--- src/rtl/sw_debounce_keys.sv ---
// ---------------------------------------------------------------------------
// sw_debounce_keys
//
// Switch conditioning stage in front of the password-entry FSM. Each slide
// switch is synchronised through two flops and debounced by its own counter.
// The stage then emits a clean level and a one-cycle rising-edge pulse. A
// registered key event follows one cycle after any rising pulse: the lowest
// index that rose, plus a flag saying that more than one switch rose together.
//
// Parameters:
//   N_SW            - number of switches (key_idx is 4 bits, so N_SW <= 16)
//   DEBOUNCE_CYCLES - cycles s2 must differ from the clean level (>= 2)
//   CNT_W           - debounce counter width
//
// Ports:
//   clk       - single clock, rising edge
//   reset_n   - asynchronous, active-low reset
//   SW        - raw asynchronous switch levels
//   sw_clean  - debounced switch levels
//   sw_rise   - one-cycle pulse per switch on a debounced 0->1 transition
//   key_valid - one-cycle pulse, one cycle after any sw_rise bit
//   key_idx   - lowest index set in sw_rise (held while key_valid = 0)
//   key_multi - more than one sw_rise bit set (held while key_valid = 0)
// ---------------------------------------------------------------------------
module sw_debounce_keys #(
    parameter int N_SW            = 10,
    parameter int DEBOUNCE_CYCLES = 1_000_000,
    parameter int CNT_W           = $clog2(DEBOUNCE_CYCLES)
) (
    input  logic            clk,
    input  logic            reset_n,
    input  logic [N_SW-1:0] SW,
    output logic [N_SW-1:0] sw_clean,
    output logic [N_SW-1:0] sw_rise,
    output logic            key_valid,
    output logic [3:0]      key_idx,
    output logic            key_multi
);

    localparam logic [CNT_W-1:0] CNT_TERM = CNT_W'(DEBOUNCE_CYCLES - 1);

    // -----------------------------------------------------------------------
    // Per-switch synchroniser, debounce counter and rising-edge pulse
    // -----------------------------------------------------------------------
    genvar gi;
    generate
        for (gi = 0; gi < N_SW; gi++) begin : g_sw
            logic             s1_reg;
            logic             s2_reg;
            logic             clean_reg;
            logic             rise_reg;
            logic [CNT_W-1:0] cnt_reg;

            always_ff @(posedge clk or negedge reset_n) begin
                if (!reset_n) begin
                    s1_reg    <= 1'b0;
                    s2_reg    <= 1'b0;
                    clean_reg <= 1'b0;
                    rise_reg  <= 1'b0;
                    cnt_reg   <= '0;
                end else begin
                    s1_reg   <= SW[gi];
                    s2_reg   <= s1_reg;
                    rise_reg <= 1'b0;
                    if (s2_reg == clean_reg) begin
                        // Agreement with the stable level (including a bounce
                        // back) throws away any partial count.
                        cnt_reg <= '0;
                    end else if (cnt_reg == CNT_TERM) begin
                        clean_reg <= s2_reg;
                        cnt_reg   <= '0;
                        // Pulse only when the accepted level is a 1.
                        rise_reg  <= s2_reg;
                    end else begin
                        cnt_reg <= cnt_reg + CNT_W'(1);
                    end
                end
            end

            assign sw_clean[gi] = clean_reg;
            assign sw_rise[gi]  = rise_reg;
        end
    endgenerate

    // -----------------------------------------------------------------------
    // Key event stage
    // -----------------------------------------------------------------------
    logic [3:0] lowest_idx;
    logic       multi_hit;

    always_comb begin
        lowest_idx = 4'd0;
        // Scan from the top so the lowest set bit wins.
        for (int i = N_SW - 1; i >= 0; i--) begin
            if (sw_rise[i]) begin
                lowest_idx = 4'(i);
            end
        end
        // x & (x-1) clears the lowest set bit; anything left means >1 set.
        multi_hit = |(sw_rise & (sw_rise - N_SW'(1)));
    end

    logic       key_valid_reg;
    logic [3:0] key_idx_reg;
    logic       key_multi_reg;

    always_ff @(posedge clk or negedge reset_n) begin
        if (!reset_n) begin
            key_valid_reg <= 1'b0;
            key_idx_reg   <= 4'd0;
            key_multi_reg <= 1'b0;
        end else begin
            key_valid_reg <= |sw_rise;
            if (|sw_rise) begin
                key_idx_reg   <= lowest_idx;
                key_multi_reg <= multi_hit;
            end
        end
    end

    assign key_valid = key_valid_reg;
    assign key_idx   = key_idx_reg;
    assign key_multi = key_multi_reg;

endmodule
--- config.mk ---
export PLATFORM = ihp-sg13g2
export DESIGN_NAME = sw_debounce_keys
export DESIGN_NICKNAME = d
export VERILOG_FILES = /design/src/rtl/sw_debounce_keys.sv
export SDC_FILE = /design/constraint.sdc
export NUM_CORES = 1
export LEC_CHECK = 0
export BUFFER_PORTS_ARGS = -buffer_cell sg13g2_buf_2
export CELL_PAD_IN_SITES_DETAIL_PLACEMENT = 1
export CELL_PAD_IN_SITES_GLOBAL_PLACEMENT = 1
export CORE_ASPECT_RATIO = 0.8
export CORE_MARGIN = 20
export CORE_UTILIZATION = 55
export DETAILED_ROUTE_END_ITERATION = 6
export GPL_ROUTABILITY_DRIVEN = 0
export GPL_TIMING_DRIVEN = 0
export PLACE_DENSITY_LB_ADDON = 0.1
export SYNTH_ARGS = -nofsm -noshare
export SYNTH_HDL_FRONTEND = slang
export SYNTH_SLANG_ARGS = --single-unit
--- constraint.sdc ---
create_clock -name clk -period 2.43 [get_ports clk]
set_input_delay 0.243 -clock clk [delete_from_list [all_inputs] [get_ports clk]]
set_output_delay 0.243 -clock clk [all_outputs]
set_load 0.05 [all_outputs]
--- ihp-sg13g2_excerpts/config.mk ---
# Excerpt of ihp-sg13g2/config.mk
# A value set with ?= is a default, which the design's own settings replace.
export DONT_USE_CELLS += \
sg13g2_lgcp_1 \
sg13g2_sighold \
sg13g2_slgcp_1 \
sg13g2_dfrbp_2
export CORE_MARGIN ?= 17.5
export PLACE_DENSITY ?= 0.65
export MIN_ROUTING_LAYER    ?= Metal2
export MAX_ROUTING_LAYER    ?= Metal5
--- ihp-sg13g2_excerpts/tech.lef ---
# Excerpt of ihp-sg13g2/lef/sg13g2_tech.lef
LAYER Metal2
  TYPE ROUTING ;
  DIRECTION VERTICAL ;
  PITCH 0.48 ;
  WIDTH 0.20 ;
END Metal2
LAYER Metal3
  TYPE ROUTING ;
  DIRECTION HORIZONTAL ;
  PITCH 0.42 ;
  WIDTH 0.20 ;
END Metal3
LAYER Metal4
  TYPE ROUTING ;
  DIRECTION VERTICAL ;
  PITCH 0.48 ;
  WIDTH 0.20 ;
END Metal4
LAYER Metal5
  TYPE ROUTING ;
  DIRECTION HORIZONTAL ;
  PITCH 0.42 ;
  WIDTH 0.20 ;
END Metal5
# Excerpt of ihp-sg13g2/lef/sg13g2_stdcell.lef
SITE CoreSite
  CLASS CORE ;
  SIZE 0.48 BY 3.78 ;
END CoreSite
--- ihp-sg13g2_excerpts/setRC.tcl ---
# Excerpt of ihp-sg13g2/setRC.tcl
# Resistance in kohm and capacitance in pF, per um of wire. Final timing uses extracted values instead.
set_layer_rc -layer Metal2 -resistance 2.53519E-03 -capacitance 1.69121E-04
set_layer_rc -layer Metal3 -resistance 1.54329E-03 -capacitance 1.82832E-04
set_layer_rc -layer Metal4 -resistance 6.31424E-04 -capacitance 1.66454E-04
set_layer_rc -layer Metal5 -resistance 6.84051E-04 -capacitance 8.57431E-05
set_wire_rc -signal -resistance 2.07259E-03 -capacitance 1.73072E-04
set_wire_rc -clock -resistance 2.48603E-03 -capacitance 1.44812E-04
--- ihp-sg13g2_excerpts/cells.lib ---
/* Parts of the Liberty data used for synthesis and timing (excerpt, values as in the source). It
   holds, for a selection of cell families, the type with the most total area after synthesis of the
   first run. Some cells of the worst setup path after synthesis of the first run are included.
   Delay tables are given for some arcs of that path. Other cells, attributes and tables are
   omitted. */
/* ihp-sg13g2/lib/sg13g2_stdcell_typ_1p20V_25C.lib */
library (sg13g2_stdcell_typ_1p20V_25C) {
  delay_model : table_lookup;
  capacitive_load_unit (1,pf);
  leakage_power_unit : "1pW";
  time_unit : "1ns";
  voltage_unit : "1V";
  nom_temperature : 25;
  nom_voltage : 1.2;
  operating_conditions (sg13g2_stdcell_typ_1p20V_25C) {
    process : 1;
    temperature : 25;
    voltage : 1.2;
  }
  lu_table_template (TIMING_DELAY_7x7ds1) {
    variable_1 : input_net_transition;
    variable_2 : total_output_net_capacitance;
  }
  cell (sg13g2_dfrbpq_1) {
    area : 48.9888;
    cell_leakage_power : 510.516;
    pin (Q) {
      direction : "output";
      function : "IQ";
    }
    pin (CLK) {
      direction : "input";
      capacitance : 0.00276968;
      rise_capacitance : 0.00296935;
      fall_capacitance : 0.00253673;
    }
    pin (D) {
      direction : "input";
      capacitance : 0.00141962;
      rise_capacitance : 0.00140953;
      fall_capacitance : 0.00142972;
    }
    pin (RESET_B) {
      direction : "input";
      capacitance : 0.00508666;
      rise_capacitance : 0.00509659;
      fall_capacitance : 0.00507838;
    }
    ff (IQ,IQN) {
      clear : "RESET_B'";
      clocked_on : "CLK";
      next_state : "D";
    }
  }
  cell (sg13g2_nand3_1) {
    area : 9.072;
    pin (Y) {
      direction : "output";
      function : "!(A*B*C)";
      timing () {
        related_pin : "C";
        timing_sense : negative_unate;
        timing_type : combinational;
        cell_fall (TIMING_DELAY_7x7ds1) {
          index_1 ("0.0186, 0.0966, 0.174, 0.3294, 0.6408, 1.263, 2.5074");
          index_2 ("0.001, 0.0234, 0.039, 0.0648, 0.108, 0.18, 0.3");
          values ( \
            "0.0571511, 0.192513, 0.285443, 0.439264, 0.696317, 1.12471, 1.839", \
            "0.0828929, 0.223763, 0.317191, 0.471129, 0.728545, 1.15743, 1.87152", \
            "0.099889, 0.250183, 0.344842, 0.499122, 0.756678, 1.18554, 1.8998", \
            "0.123249, 0.295429, 0.395541, 0.55316, 0.811579, 1.24064, 1.95658", \
            "0.153729, 0.37037, 0.482429, 0.65214, 0.919915, 1.35218, 2.06685", \
            "0.191117, 0.4857, 0.621321, 0.817591, 1.11162, 1.56554, 2.29138", \
            "0.248953, 0.650458, 0.832689, 1.07665, 1.42319, 1.93123, 2.70611" \
          );
        }
      }
    }
    pin (A) {
      direction : "input";
      capacitance : 0.00287977;
      rise_capacitance : 0.00291574;
      fall_capacitance : 0.0028438;
    }
    pin (B) {
      direction : "input";
      capacitance : 0.00300949;
      rise_capacitance : 0.00311491;
      fall_capacitance : 0.00290407;
    }
    pin (C) {
      direction : "input";
      capacitance : 0.00297917;
      rise_capacitance : 0.00310025;
      fall_capacitance : 0.00285809;
    }
  }
  cell (sg13g2_nor2_1) {
    area : 7.2576;
    cell_leakage_power : 82.9235;
    pin (Y) {
      direction : "output";
      function : "!(A+B)";
    }
    pin (A) {
      direction : "input";
      capacitance : 0.00304068;
      rise_capacitance : 0.00301218;
      fall_capacitance : 0.00306918;
    }
    pin (B) {
      direction : "input";
      capacitance : 0.00291906;
      rise_capacitance : 0.00299277;
      fall_capacitance : 0.00284534;
    }
  }
  cell (sg13g2_nor4_1) {
    area : 10.8864;
    pin (Y) {
      direction : "output";
      function : "!(A+B+C+D)";
      timing () {
        related_pin : "A";
        timing_sense : negative_unate;
        timing_type : combinational;
        cell_rise (TIMING_DELAY_7x7ds1) {
          index_1 ("0.0186, 0.0966, 0.174, 0.3294, 0.6408, 1.263, 2.5074");
          index_2 ("0.001, 0.0234, 0.039, 0.0648, 0.108, 0.18, 0.3");
          values ( \
            "0.11587, 0.382602, 0.56597, 0.868755, 1.37557, 2.22015, 3.62772", \
            "0.141161, 0.408673, 0.592505, 0.895954, 1.40331, 2.24826, 3.6561", \
            "0.158012, 0.427982, 0.612178, 0.915749, 1.42368, 2.26837, 3.67606", \
            "0.18102, 0.462158, 0.646941, 0.950795, 1.46273, 2.30383, 3.71338", \
            "0.208862, 0.519243, 0.710474, 1.01744, 1.52613, 2.37165, 3.78028", \
            "0.236476, 0.607658, 0.814623, 1.13724, 1.65633, 2.50466, 3.91235", \
            "0.267911, 0.735866, 0.97832, 1.33281, 1.88841, 2.76148, 4.1777" \
          );
        }
      }
    }
    pin (A) {
      direction : "input";
      capacitance : 0.00298675;
      rise_capacitance : 0.0029524;
      fall_capacitance : 0.00302109;
    }
    pin (B) {
      direction : "input";
      capacitance : 0.003003;
      rise_capacitance : 0.00299387;
      fall_capacitance : 0.00301212;
    }
    pin (C) {
      direction : "input";
      capacitance : 0.00297233;
      rise_capacitance : 0.00298617;
      fall_capacitance : 0.00295848;
    }
    pin (D) {
      direction : "input";
      capacitance : 0.00283259;
      rise_capacitance : 0.00292446;
      fall_capacitance : 0.00274073;
    }
  }
  cell (sg13g2_xor2_1) {
    area : 14.5152;
    cell_leakage_power : 184.817;
    pin (X) {
      direction : "output";
      function : "(A^B)";
    }
    pin (A) {
      direction : "input";
      capacitance : 0.00574527;
      rise_capacitance : 0.00581365;
      fall_capacitance : 0.00567688;
    }
    pin (B) {
      direction : "input";
      capacitance : 0.00513561;
      rise_capacitance : 0.00521677;
      fall_capacitance : 0.00505445;
    }
  }
}
Cells and area after synthesis of the first run, for the excerpt's cell types
instances and area
  cell              count  total area (um2)
  dfrbpq_1          246    12051.2
  nor2_1            221    1603.9
  xor2_1            108    1567.6
  nand3_1           57     517.1
  nor4_1            19     206.8
  other types (27)  509    5406.9
  total             1160   21353.6

Worst setup path after synthesis of the first run, arc by arc
No wires, ideal clock.

launch
  kind = reg-to-reg
  launch clock arrival = 0.0000 ns

arc by arc
  cell      pins    edges       input transition (ns)  load capacitance (pF)  arc delay (ns)
  dfrbpq_1  CLK->Q  rise->rise  0.0000                 0.0087                 0.1698
  buf_8     A->X    rise->rise  0.0467                 0.0198                 0.0769
  and4_1    A->X    rise->rise  0.0247                 0.0027                 0.1223
  buf_2     A->X    rise->rise  0.0381                 0.0144                 0.0860
  nand3_1   C->Y    rise->fall  0.0417                 0.0081                 0.1081
  nor4_1    A->Y    fall->rise  0.0982                 0.0101                 0.2502
  or2_1     A->X    rise->rise  0.2296                 0.0087                 0.1533
  buf_8     A->X    rise->rise  0.0515                 0.0211                 0.0797
  nor2_1    A->Y    rise->fall  0.0256                 0.0014                 0.0285

at the end point
  data arrival time = 1.0748 ns
  required time = 2.3118 ns
  slack = 1.2370 ns

==> flow_summary.toml, run 1 <==
[status]
status = "completed"

[worst_setup_path]
worstSetupPathType = "flop to flop"
cp_max_fo = 7
cp-start-kind = "flop"
required_ns = 2.61
cp.arrival_ns = 1.63
worstSetupEndpointType = "flop"

[grt]
track_usage_pct = 7.773
grt_max_degree = 9
grt_antenna_before_repair = 0
first_global_vias = 8705
overflow = 0
grt_pass1_wl_um = 54490

[timing]
finalMaxSlewViolations = 0
setup_viol = 0
rsz0062_at_grt = "no"
whs_ns = 0.03836
slew_headroom_pct = 84.64
fmax_ghz = 0.6892
skew_ns = 0.006521
drv_fanout = 0
finalCriticalPeriod_ns = 1.451
setup-tns-final_ns = 0
worst_pin_slew_ns = 0.3852
finalCritPeriodShare_pct = 59.71
hold_violations = 0

[cts]
clkTransAtPathRegs_ns = 0.03
cts_buffers = 40
postCtsSetupRepairBufs = 0
cts_resized = 0
htreeDepth = 3
cts_hold_buf = 0
clockRootBuffer = "buf_8"
clock_latency_ns = 0.29
clockBufferDepth = 3
cts.sinks = 246
tritoncts = "built"

[finish]
num-fill-cells = 2223
final_area_um2 = 23740
largest_reg_flops = 200
areaGrowthSynthToFinish_pct = 11.16
num_antenna_cells = 0
final_nets = 1303
final_common_cell = "dfrbpq_1"
layout-drive-gt1-share_pct = 8.908
layout_common_cells = "246 x dfrbpq_1, 221 x nor2_1, 120 x buf_1"

[power]
cellLeakagePower_uw = 0.8689
power_density_nw_per_um2 = 382.8
irDropWorstVdd_mv = 6.480

[drt]
metal4_length_um = 210
viasPerCell = 6.197
drt-total-wl_um = 33300
ant_nets = 0
wl_per_cell_um = 25.79
via_count = 8000
firstDrtPassIters = 4
route.detailed.drc = 0
drt_iter0_markers = 219
wl_metal2_um = 19070
wl_metal3_um = 14020

[yosys]
syn_avg_cell_area_um2 = 18.41
synth_ff_type = "dfrbpq_1"
seq_area_frac_synth_pct = 56.44
synth_top_area_share_pct = 56.44
ys_top_cells_by_area = "dfrbpq_1 56%, nor2_1 7.5%, xor2_1 7.3%"
synth_top_area_cell = "dfrbpq_1"
ys_types = 32
synthesis.nets = 1172
ys_warn_count = 1
syn-cell-area_um2 = 21350
ys_ff_latch = 246
syn_inst = 1160

[placed_design]
io_buffers = 37
hpwl_um = 24350
placed_area_um2 = 22070

[die]
die-area_um2 = 56290
core.rowCount = 45
taps = 0
core_um2 = 37390
start_util_pct = 57.10
ios = 38
fp.dieH_um = 216.2
die_x_um = 260.3

[flow_run]
cap_violations = 0

[worst_hold_path]
hp-class = "input port to flop"
==> final cells by class <==
type | instances | area (µm²) | share of cell area, %
buffer | 92 | 849.1 | 3.577
clock buffer | 41 | 1664 | 7.009
clock inverter | 1 | 7.258 | 0.03057
inverter | 37 | 201.4 | 0.8484
multi-input combinational | 785 | 8252 | 34.76
sequential | 246 | 12050 | 50.77
timing repair buffer | 89 | 713.1 | 3.004
==> report_power, final <==
part	total, µW	switching (µW)	internal, µW
logic	190	122	68.4
clock network	3330	1150	2180
registers	5570	31.2	5530
==> cell usage after synthesis, types with 4 or more instances <==
cell / count
and4_1: 13
o21ai_1: 9
nand3_1: 57
dfrbpq_1: 246
buf_1: 68
a21oi_1: 7
nand2b_1: 11
buf_2: 12
and2_1: 23
nand3b_1: 5
xor2_1: 108
nor4_2: 9
inv_1: 37
buf_8: 8
nor2b_1: 10
or4_1: 13
nor3_1: 19
xnor2_1: 91
mux2_1: 6
nor2_1: 221
nand4_1: 67
buf_4: 4
nand2_1: 64
nor4_1: 19
and3_1: 11
or2_1: 13
==> metrics by stage <==
stage | power (µW) | instances | worst slack, ns | utilization (%)
2_1_floorplan | 5694 | 1160 | 1.237 | -
5_1_grt | 9296 | 1291 | 0.8046 | 63.48
4_1_cts | 9130 | 1291 | 0.9447 | 63.48
6_report | 9087 | 1291 | 0.9791 | 63.48
3_5_place_dp | 5800 | 1249 | 0.7768 | 59.01
3_3_place_gp | 5811 | 1197 | -1.082 | 58.00
==> worst max-delay path: stages, from the launching register on <==
cell	delay, ns
dfrbpq_1	0.23
and4_1	0.18
buf_2	0.10
nand3_1	0.13
nor4_1	0.38
or2_1	0.16
buf_4	0.11
nor2_1	0.05
==> path summary, 6_finish.rpt <==
kind / from / end / slack, ns / cells after the start
min reg2reg: g_sw[9].s1_reg / g_sw[9].s2_reg / 0.19 / 0
min: SW[2] / g_sw[2].s1_reg / 0.04 / 1
max: g_sw[8].cnt_reg[1] / g_sw[8].cnt_reg[9] / 0.98 / 7
max in group asynchronous: reset_n / g_sw[4].cnt_reg[4] / 1.15 / 6
min in group asynchronous: reset_n / g_sw[9].cnt_reg[16] / 0.49 / 3
max reg2reg: g_sw[8].cnt_reg[1] / g_sw[8].cnt_reg[9] / 0.98 / 7
==> metal layers <==
layer / track usage (%) / part of all wire [%] / vias to the layer above
Metal2: 19.78 / 57 / 3682
Metal3: 12.10 / 42 / 44
Metal5: 0 / 0 / -
Metal1: - / - / 4274
Metal4: 0 / 0.63 / 0
==> cell families after synthesis <==
kind of cell | synth area share (%)
AO/OA/AOI/OAI | 0.9855
XOR/XNOR | 13.53
buffers and inverters | 4.920
flip-flops | 56.44
multiplexers | 0.5098
AND/OR/NAND/NOR | 23.62
Power figures use the tool's default switching activity.
==> inputs of run 2 (changes only) <==
--- a/config.mk
+++ b/config.mk
@@ -5,12 +5,13 @@
 export SDC_FILE = /design/constraint.sdc
 export NUM_CORES = 1
 export LEC_CHECK = 0
+export ABC_AREA = 1
 export BUFFER_PORTS_ARGS = -buffer_cell sg13g2_buf_2
 export CELL_PAD_IN_SITES_DETAIL_PLACEMENT = 1
 export CELL_PAD_IN_SITES_GLOBAL_PLACEMENT = 1
 export CORE_ASPECT_RATIO = 0.8
 export CORE_MARGIN = 20
-export CORE_UTILIZATION = 55
+export CORE_UTILIZATION = 49
 export DETAILED_ROUTE_END_ITERATION = 6
 export GPL_ROUTABILITY_DRIVEN = 0
 export GPL_TIMING_DRIVEN = 0
==> constraint.sdc (replaced) <==
create_clock -name clk -period 1.5 [get_ports clk]
set_input_delay 0.15 -clock clk [delete_from_list [all_inputs] [get_ports clk]]
set_output_delay 0.15 -clock clk [all_outputs]
set_load 0.05 [all_outputs]
==> run 2 against run 1 <==
Compared with the run above: the run now ends with setup timing unresolved; final cell count rose by 27%; non-clock buffer count rose by 240; first-iteration DRC count grew 88%; cell area grew 7.8%; maximum frequency shrank 21%; sequential power grew 62%; count of clock-buffer cells in the layout stayed put; clock skew is 0.0017 ns higher; critical path type unchanged; critical endpoint is now g_sw[7].cnt_reg[18]; largest cell class unchanged; highest routed layer unchanged.
==> flow_summary.toml, run 2 <==
[die]
start_util_pct = 49.99
core_um2 = 40080
die_x_um = 266.1
ios = 38
taps = 0
fp.dieH_um = 220.9
die-area_um2 = 58770
core.rowCount = 47

[grt]
first_global_vias = 10500
overflow = 0
grt_pass1_wl_um = 69090
grt_antenna_before_repair = 0
track_usage_pct = 9.707
grt_max_degree = 9

[timing]
hold_violations = 0
final.setup.worst_slack_ns = -0.3352
setup_viol = 51
finalCritPeriodShare_pct = 122.3
skew_ns = 0.008245
slew_headroom_pct = 86.93
finalCriticalPeriod_ns = 1.835
finalMaxSlewViolations = 0
drv_fanout = 0
worst_pin_slew_ns = 0.3277
fmax_ghz = 0.5449
rsz0062_at_grt = "yes"

[worst_setup_path]
worstSetupPathType = "flop to flop"
worstSetupEndpointType = "flop"
crit_top_cell = "nor3_2"
cp.depth = 14
worstRegToRegCells = 14
crit_chain = "nand2_2 > nor3_2 > nand4_1 > buf_2 > nor3_2 > buf_1 > nand3_1 > nor3_2 > nand3_1 > buf_1 > nor3_2 > buf_1 > o21ai_1 > nor2b_1"
cp_top_family = "simple AND/OR/NAND/NOR gates"
cp_max_fo = 4
cp-start-kind = "flop"
cp.arrival_ns = 1.99
cp_slowest_cell = "dfrbpq_2"
required_ns = 1.66
path_buf_inv = 4
slowest_delay_ns = 0.19

[cts]
cts.sinks = 246
clock_latency_ns = 0.29
cts_buffers = 40
clkTransAtPathRegs_ns = 0.03
htreeDepth = 3
clockBufferDepth = 3
clockRootBuffer = "buf_8"
tritoncts = "built"

[finish]
multi_input_area_um2 = 7256
final_util_pct = 63.88
final_common_cell = "buf_1"
final_nets = 1652
layout_common_cells = "318 x buf_1, 223 x dfrbpq_1, 207 x nor2_1"
register_area_um2 = 12090
layout-drive-gt1-share_pct = 22.74
areaGrowthSynthToFinish_pct = 27.77
largest_reg_flops = 200
num-fill-cells = 2575
num_antenna_cells = 0

[yosys]
synth_top_area_cell = "dfrbpq_1"
seq_area_frac_synth_pct = 60.15
ys_warn_count = 1
syn_avg_cell_area_um2 = 16.57
synth_ff_type = "dfrbpq_1"
synthesis.nets = 1221
syn-cell-area_um2 = 20040
ys_top_cells_by_area = "dfrbpq_1 60%, nor2_1 8.5%, nor3_1 7.6%"
synth_common_cells = "246 x dfrbpq_1, 236 x nor2_1, 185 x inv_1"
synth.most_common_cell = "dfrbpq_1"
ys_types = 26
ys_ff_latch = 246
synth_top_area_share_pct = 60.15
syn_inst = 1209

[power]
cellLeakagePower_uw = 0.8814
total_power_uw = 14800
power_density_nw_per_um2 = 578.1
irDropWorstVdd_mv = 6.989

[worst_hold_path]
hp-class = "flop to flop"
whs_path_depth = 0

[drt]
viasPerCell = 5.854
drt-total-wl_um = 42800
route.detailed.drc = 0
drt_iter0_markers = 412
ant_nets = 0
via_count = 9601
firstDrtPassIters = 5
wl_per_cell_um = 26.10

[placed_design]
hpwl_um = 23290
io_buffers = 37

[status]
violations = "setup timing"
status = "finished with violations"

[flow_run]
cap_violations = 0
==> run 2: cell count changes after synthesis, moves of 17 or more <==
cell,change
nor3_1,+149
inv_1,+148
xor2_1,-98
xnor2_1,-90
nand4_1,-46
nand2_1,+39
buf_1,-36
nor3_2,+34
nand3_1,-21
nand2_2,+19
o21ai_1,+17
==> run 2: worst paths after layout <==
kind	startpoint	end	slack (ns)
setup / recovery	g_sw[7].cnt_reg[0]	g_sw[7].cnt_reg[18]	-0.34
hold / removal	g_sw[1].s1_reg	g_sw[1].s2_reg	0.19
setup reg to reg	g_sw[7].cnt_reg[0]	g_sw[7].cnt_reg[18]	-0.34
hold reg to reg	g_sw[1].s1_reg	g_sw[1].s2_reg	0.19
max in group asynchronous	reset_n	g_sw[8].cnt_reg[2]	0.28
min in group asynchronous	reset_n	g_sw[8].cnt_reg[18]	0.46
==> run 2: power by group <==
part | internal, µW | switching, µW
clock | 3540 | 1930
sequential | 8960 | 32.3
combinational | 105 | 230
==> run 2: repair_timing <==
action / in CTS / in global routing
gates resized for setup: 70 / 142
hold buffers: 10 / 0
endpoints found under the setup margin: 61 / 119
hold endpoints to repair: 10 / 0
setup buffers: 341 / 155
pin swaps: 112 / 116
==> run 2: worst register-to-register path, stage by stage, from the launching register on <==
cell and delay [ns]:
dfrbpq_2 0.19, nand2_2 0.07, nor3_2 0.11, nand4_1 0.15, buf_2 0.13, nor3_2 0.08, buf_1 0.10, nand3_1 0.14
nor3_2 0.12, nand3_1 0.12, buf_1 0.10, nor3_2 0.13, buf_1 0.11, o21ai_1 0.07, nor2b_1 0.09
==> run 2: metal layers <==
metal / track usage, % / wire [µm] / vias to the layer above
Metal1: - / - / 4955
Metal2: 26.00 / 25220 / 4507
Metal3: 13.93 / 16690 / 139
Metal4: 0.1771 / 886 / 0
Metal5: 0 / 0 / -
==> run 2: kinds of logic after synthesis <==
logic type	after synthesis	synth area share (%)
buffers and inverters	217	6.185
AND/OR/NAND/NOR	700	31.20
flip-flops	246	60.15
XOR/XNOR	11	0.7969
AO/OA/AOI/OAI	35	1.675
==> run 2: final cells by class <==
cell class / count / area share [%]
Buffer: 32 / 0.9072
Clock buffer: 41 / 6.499
Clock inverter: 1 / 0.02835
Inverter: 185 / 4.259
Multi-Input combinational cell: 746 / 28.34
Sequential cell: 246 / 47.24
Timing Repair Buffer: 389 / 12.73
==> run 2: stage by stage <==
| step | TNS (ns) | worst slack, ns | area (µm²) | cells | hold WS, ns |
|---|---|---|---|---|---|
| global placement | -470.10 | -1.998 | 20390 | 1246 | 0.1844 |
| global route | -14.96 | -0.4914 | 25600 | 1640 | 0.1957 |
| floorplan | -0.4438 | -0.04903 | 20050 | 1209 | 0.1822 |
| finish | -6.111 | -0.3352 | 25600 | 1640 | 0.1930 |
| detailed placement | -14.18 | -0.3799 | 20760 | 1298 | 0.1872 |
| CTS | -6.400 | -0.1813 | 25150 | 1664 | 0.1949 |
==> inputs of run 3 (changes only) <==
--- a/config.mk
+++ b/config.mk
@@ -9,7 +9,7 @@
 export BUFFER_PORTS_ARGS = -buffer_cell sg13g2_buf_2
 export CELL_PAD_IN_SITES_DETAIL_PLACEMENT = 1
 export CELL_PAD_IN_SITES_GLOBAL_PLACEMENT = 1
-export CORE_ASPECT_RATIO = 0.8
+export CORE_ASPECT_RATIO = 0.7
 export CORE_MARGIN = 20
 export CORE_UTILIZATION = 49
 export DETAILED_ROUTE_END_ITERATION = 6
==> constraint.sdc (replaced) <==
create_clock -name clk -period 1.5 [get_ports clk]
set_input_delay 0.3 -clock clk [delete_from_list [all_inputs] [get_ports clk]]
set_output_delay 0.3 -clock clk [all_outputs]
set_load 0.05 [all_outputs]
==> run 3 against run 2 <==
Compared with the run above: the flow still finishes with violations (setup timing); final cell count up 0.12%; sequential cell count is the same; via count down 1.6%; register-to-register slack got worse by 0.04 ns; clock skew is essentially flat; highest routed layer is now Metal5.
==> flow_summary.toml, run 3 (synthesis gave the netlist of run 2 again) <==
[timing]
hold_violations = 0
whs_ns = 0.1005
finalMaxSlewViolations = 0
setup_viol = 53
final.setup.worst_slack_ns = -0.3706
finalCritPeriodShare_pct = 124.7
rsz0062_at_grt = "yes"
worst_pin_slew_ns = 0.2859
slew_headroom_pct = 88.60
skew_ns = 0.008118
finalCriticalPeriod_ns = 1.871
fmax_ghz = 0.5346
drv_fanout = 0

[worst_hold_path]
whs_path_depth = 1
hp-class = "input port to flop"
worstHoldStart = "SW[7]"
whs_endpoint = "g_sw[7].s1_reg"

[status]
status = "finished with violations"
violations = "setup timing"

[power]
internal_power_uw = 12610
seqPwrFrac_pct = 60.9
cellLeakagePower_uw = 0.8964
irDropWorstVdd_mv = 9.638
swShare_pct = 14.65
clkPwrFrac_pct = 36.8
power_density_nw_per_um2 = 581.4
comb_power_share_pct = 2.3
p_sw_uw = 2166

[cts]
htreeDepth = 3
clkTransAtPathRegs_ns = 0.03
clockBufferDepth = 3
clockRootBuffer = "buf_8"
cts_hold_buf = 0
clock_latency_ns = 0.29
tritoncts = "built"
cts_buffers = 40
cts.sinks = 246

[finish]
final_nets = 1654
layout-drive-gt1-share_pct = 22.17
multi_input_area_um2 = 7194
layout_common_cells = "333 x buf_1, 220 x dfrbpq_1, 208 x nor2_1"
register_area_um2 = 12100
final_common_cell = "buf_1"
final_util_pct = 63.30
num_antenna_cells = 0
largest_reg_flops = 200
num-fill-cells = 2605
areaGrowthSynthToFinish_pct = 26.86

[die]
ios = 38
fp.dieH_um = 209.2
taps = 0
core.rowCount = 44
die_x_um = 281.7
start_util_pct = 49.90
die-area_um2 = 58930
core_um2 = 40160

[drt]
wl_per_cell_um = 25.04
drt_iter0_markers = 269
ant_nets = 0
drt-total-wl_um = 41110
viasPerCell = 5.751
firstDrtPassIters = 5
via_count = 9443
route.detailed.drc = 0

[grt]
track_usage_pct = 9.090
grt_pass1_wl_um = 66380
overflow = 0
first_global_vias = 10400
grt_max_degree = 9
grt_antenna_before_repair = 0

[flow_run]
cap_violations = 0

[worst_setup_path]
worstSetupEndpointType = "flop"
r2r-start = "g_sw[4].cnt_reg[1]"
r2r_slack_ns = -0.37
required_ns = 1.65
cp_max_fo = 2
reg2reg_to = "g_sw[4].cnt_reg[1]"
cp-start-kind = "flop"
cp.arrival_ns = 2.02
worstRegToRegCells = 21
worstSetupPathType = "flop to flop"

[placed_design]
hpwl_um = 23910
io_buffers = 37
run 3: changes by cell type in the layout (fill, tap and decap cells not counted), sizes merged:
cell / change
buf: +12
dlygate4sd3: -10
run 3: how the worst max path moves through the flow:
stage | to | slack [ns] | cells past startpoint | startpoint
floorplan | g_sw[2].cnt_reg[19] | -0.05 | 11 | g_sw[2].cnt_reg[0]
global placement | g_sw[8].cnt_reg[1] | -2.17 | 1 | reset_n
detailed placement | g_sw[3].cnt_reg[19] | -0.40 | 11 | g_sw[3].cnt_reg[1]
CTS | g_sw[2].cnt_reg[19] | -0.19 | 12 | g_sw[2].cnt_reg[0]
global route | g_sw[4].cnt_reg[1] | -0.48 | 21 | g_sw[4].cnt_reg[1]
finish | g_sw[4].cnt_reg[1] | -0.37 | 21 | g_sw[4].cnt_reg[1]
run 3: timing repair:
action | CTS | global route
pin swaps | 99 | 103
resized for setup | 85 | 116
setup buffers | 372 | 112
setup endpoints to repair | 64 | 133
hold endpoints to repair | 0 | 0
run 3: area by class of cell:
type                       instances  area share [%]
clock inverter                     1         0.02855
multi-input combinational        746           28.30
clock buffer                      41           6.546
timing repair buffer             391           12.37
buffer                            32          0.9137
inverter                         185           4.240
sequential                       246           47.60
run 3: stage by stage:
stage	worst slack, ns	total power (µW)	TNS, ns	area, µm²	instances
global route	-0.4810	15120	-14.06	25420	1642
CTS	-0.1855	14760	-8.227	25290	1691
floorplan	-0.04903	9150	-0.4438	20050	1209
detailed placement	-0.3980	9316	-18.43	20770	1299
finish	-0.3706	14780	-5.752	25420	1642
global placement	-2.173	9340	-510.94	20390	1246
run 3: worst max-delay path, stage by stage (launching register included):
cell,delay (ns)
dfrbpq_2,0.20
buf_1,0.07
buf_1,0.06
buf_1,0.07
buf_1,0.09
buf_1,0.09
buf_1,0.07
buf_1,0.06
buf_1,0.06
buf_1,0.06
buf_1,0.08
buf_1,0.09
buf_1,0.09
buf_1,0.09
buf_1,0.07
buf_1,0.06
buf_1,0.07
buf_1,0.07
buf_1,0.07
buf_1,0.08
nor2_1,0.04
nor3_1,0.10
run 3: metal layers:
layer	routed length, µm	global-route usage [%]	up-vias
Metal1	-	-	4941
Metal3	16410	13.50	110
Metal5	81	0	-
Metal4	766	0.1753	4
Metal2	23860	23.84	4388
run 3: power groups by stage:
stage | clock network [µW] | registers [µW] | logic, µW
final | 5440 | 9000 | 341
after global routing | 5730 | 9000 | 382
after CTS | 5470 | 8990 | 301
after detailed placement | 0 | 9060 | 258
after global placement | 0 | 9130 | 213
after floorplan | 0 | 9060 | 94.6
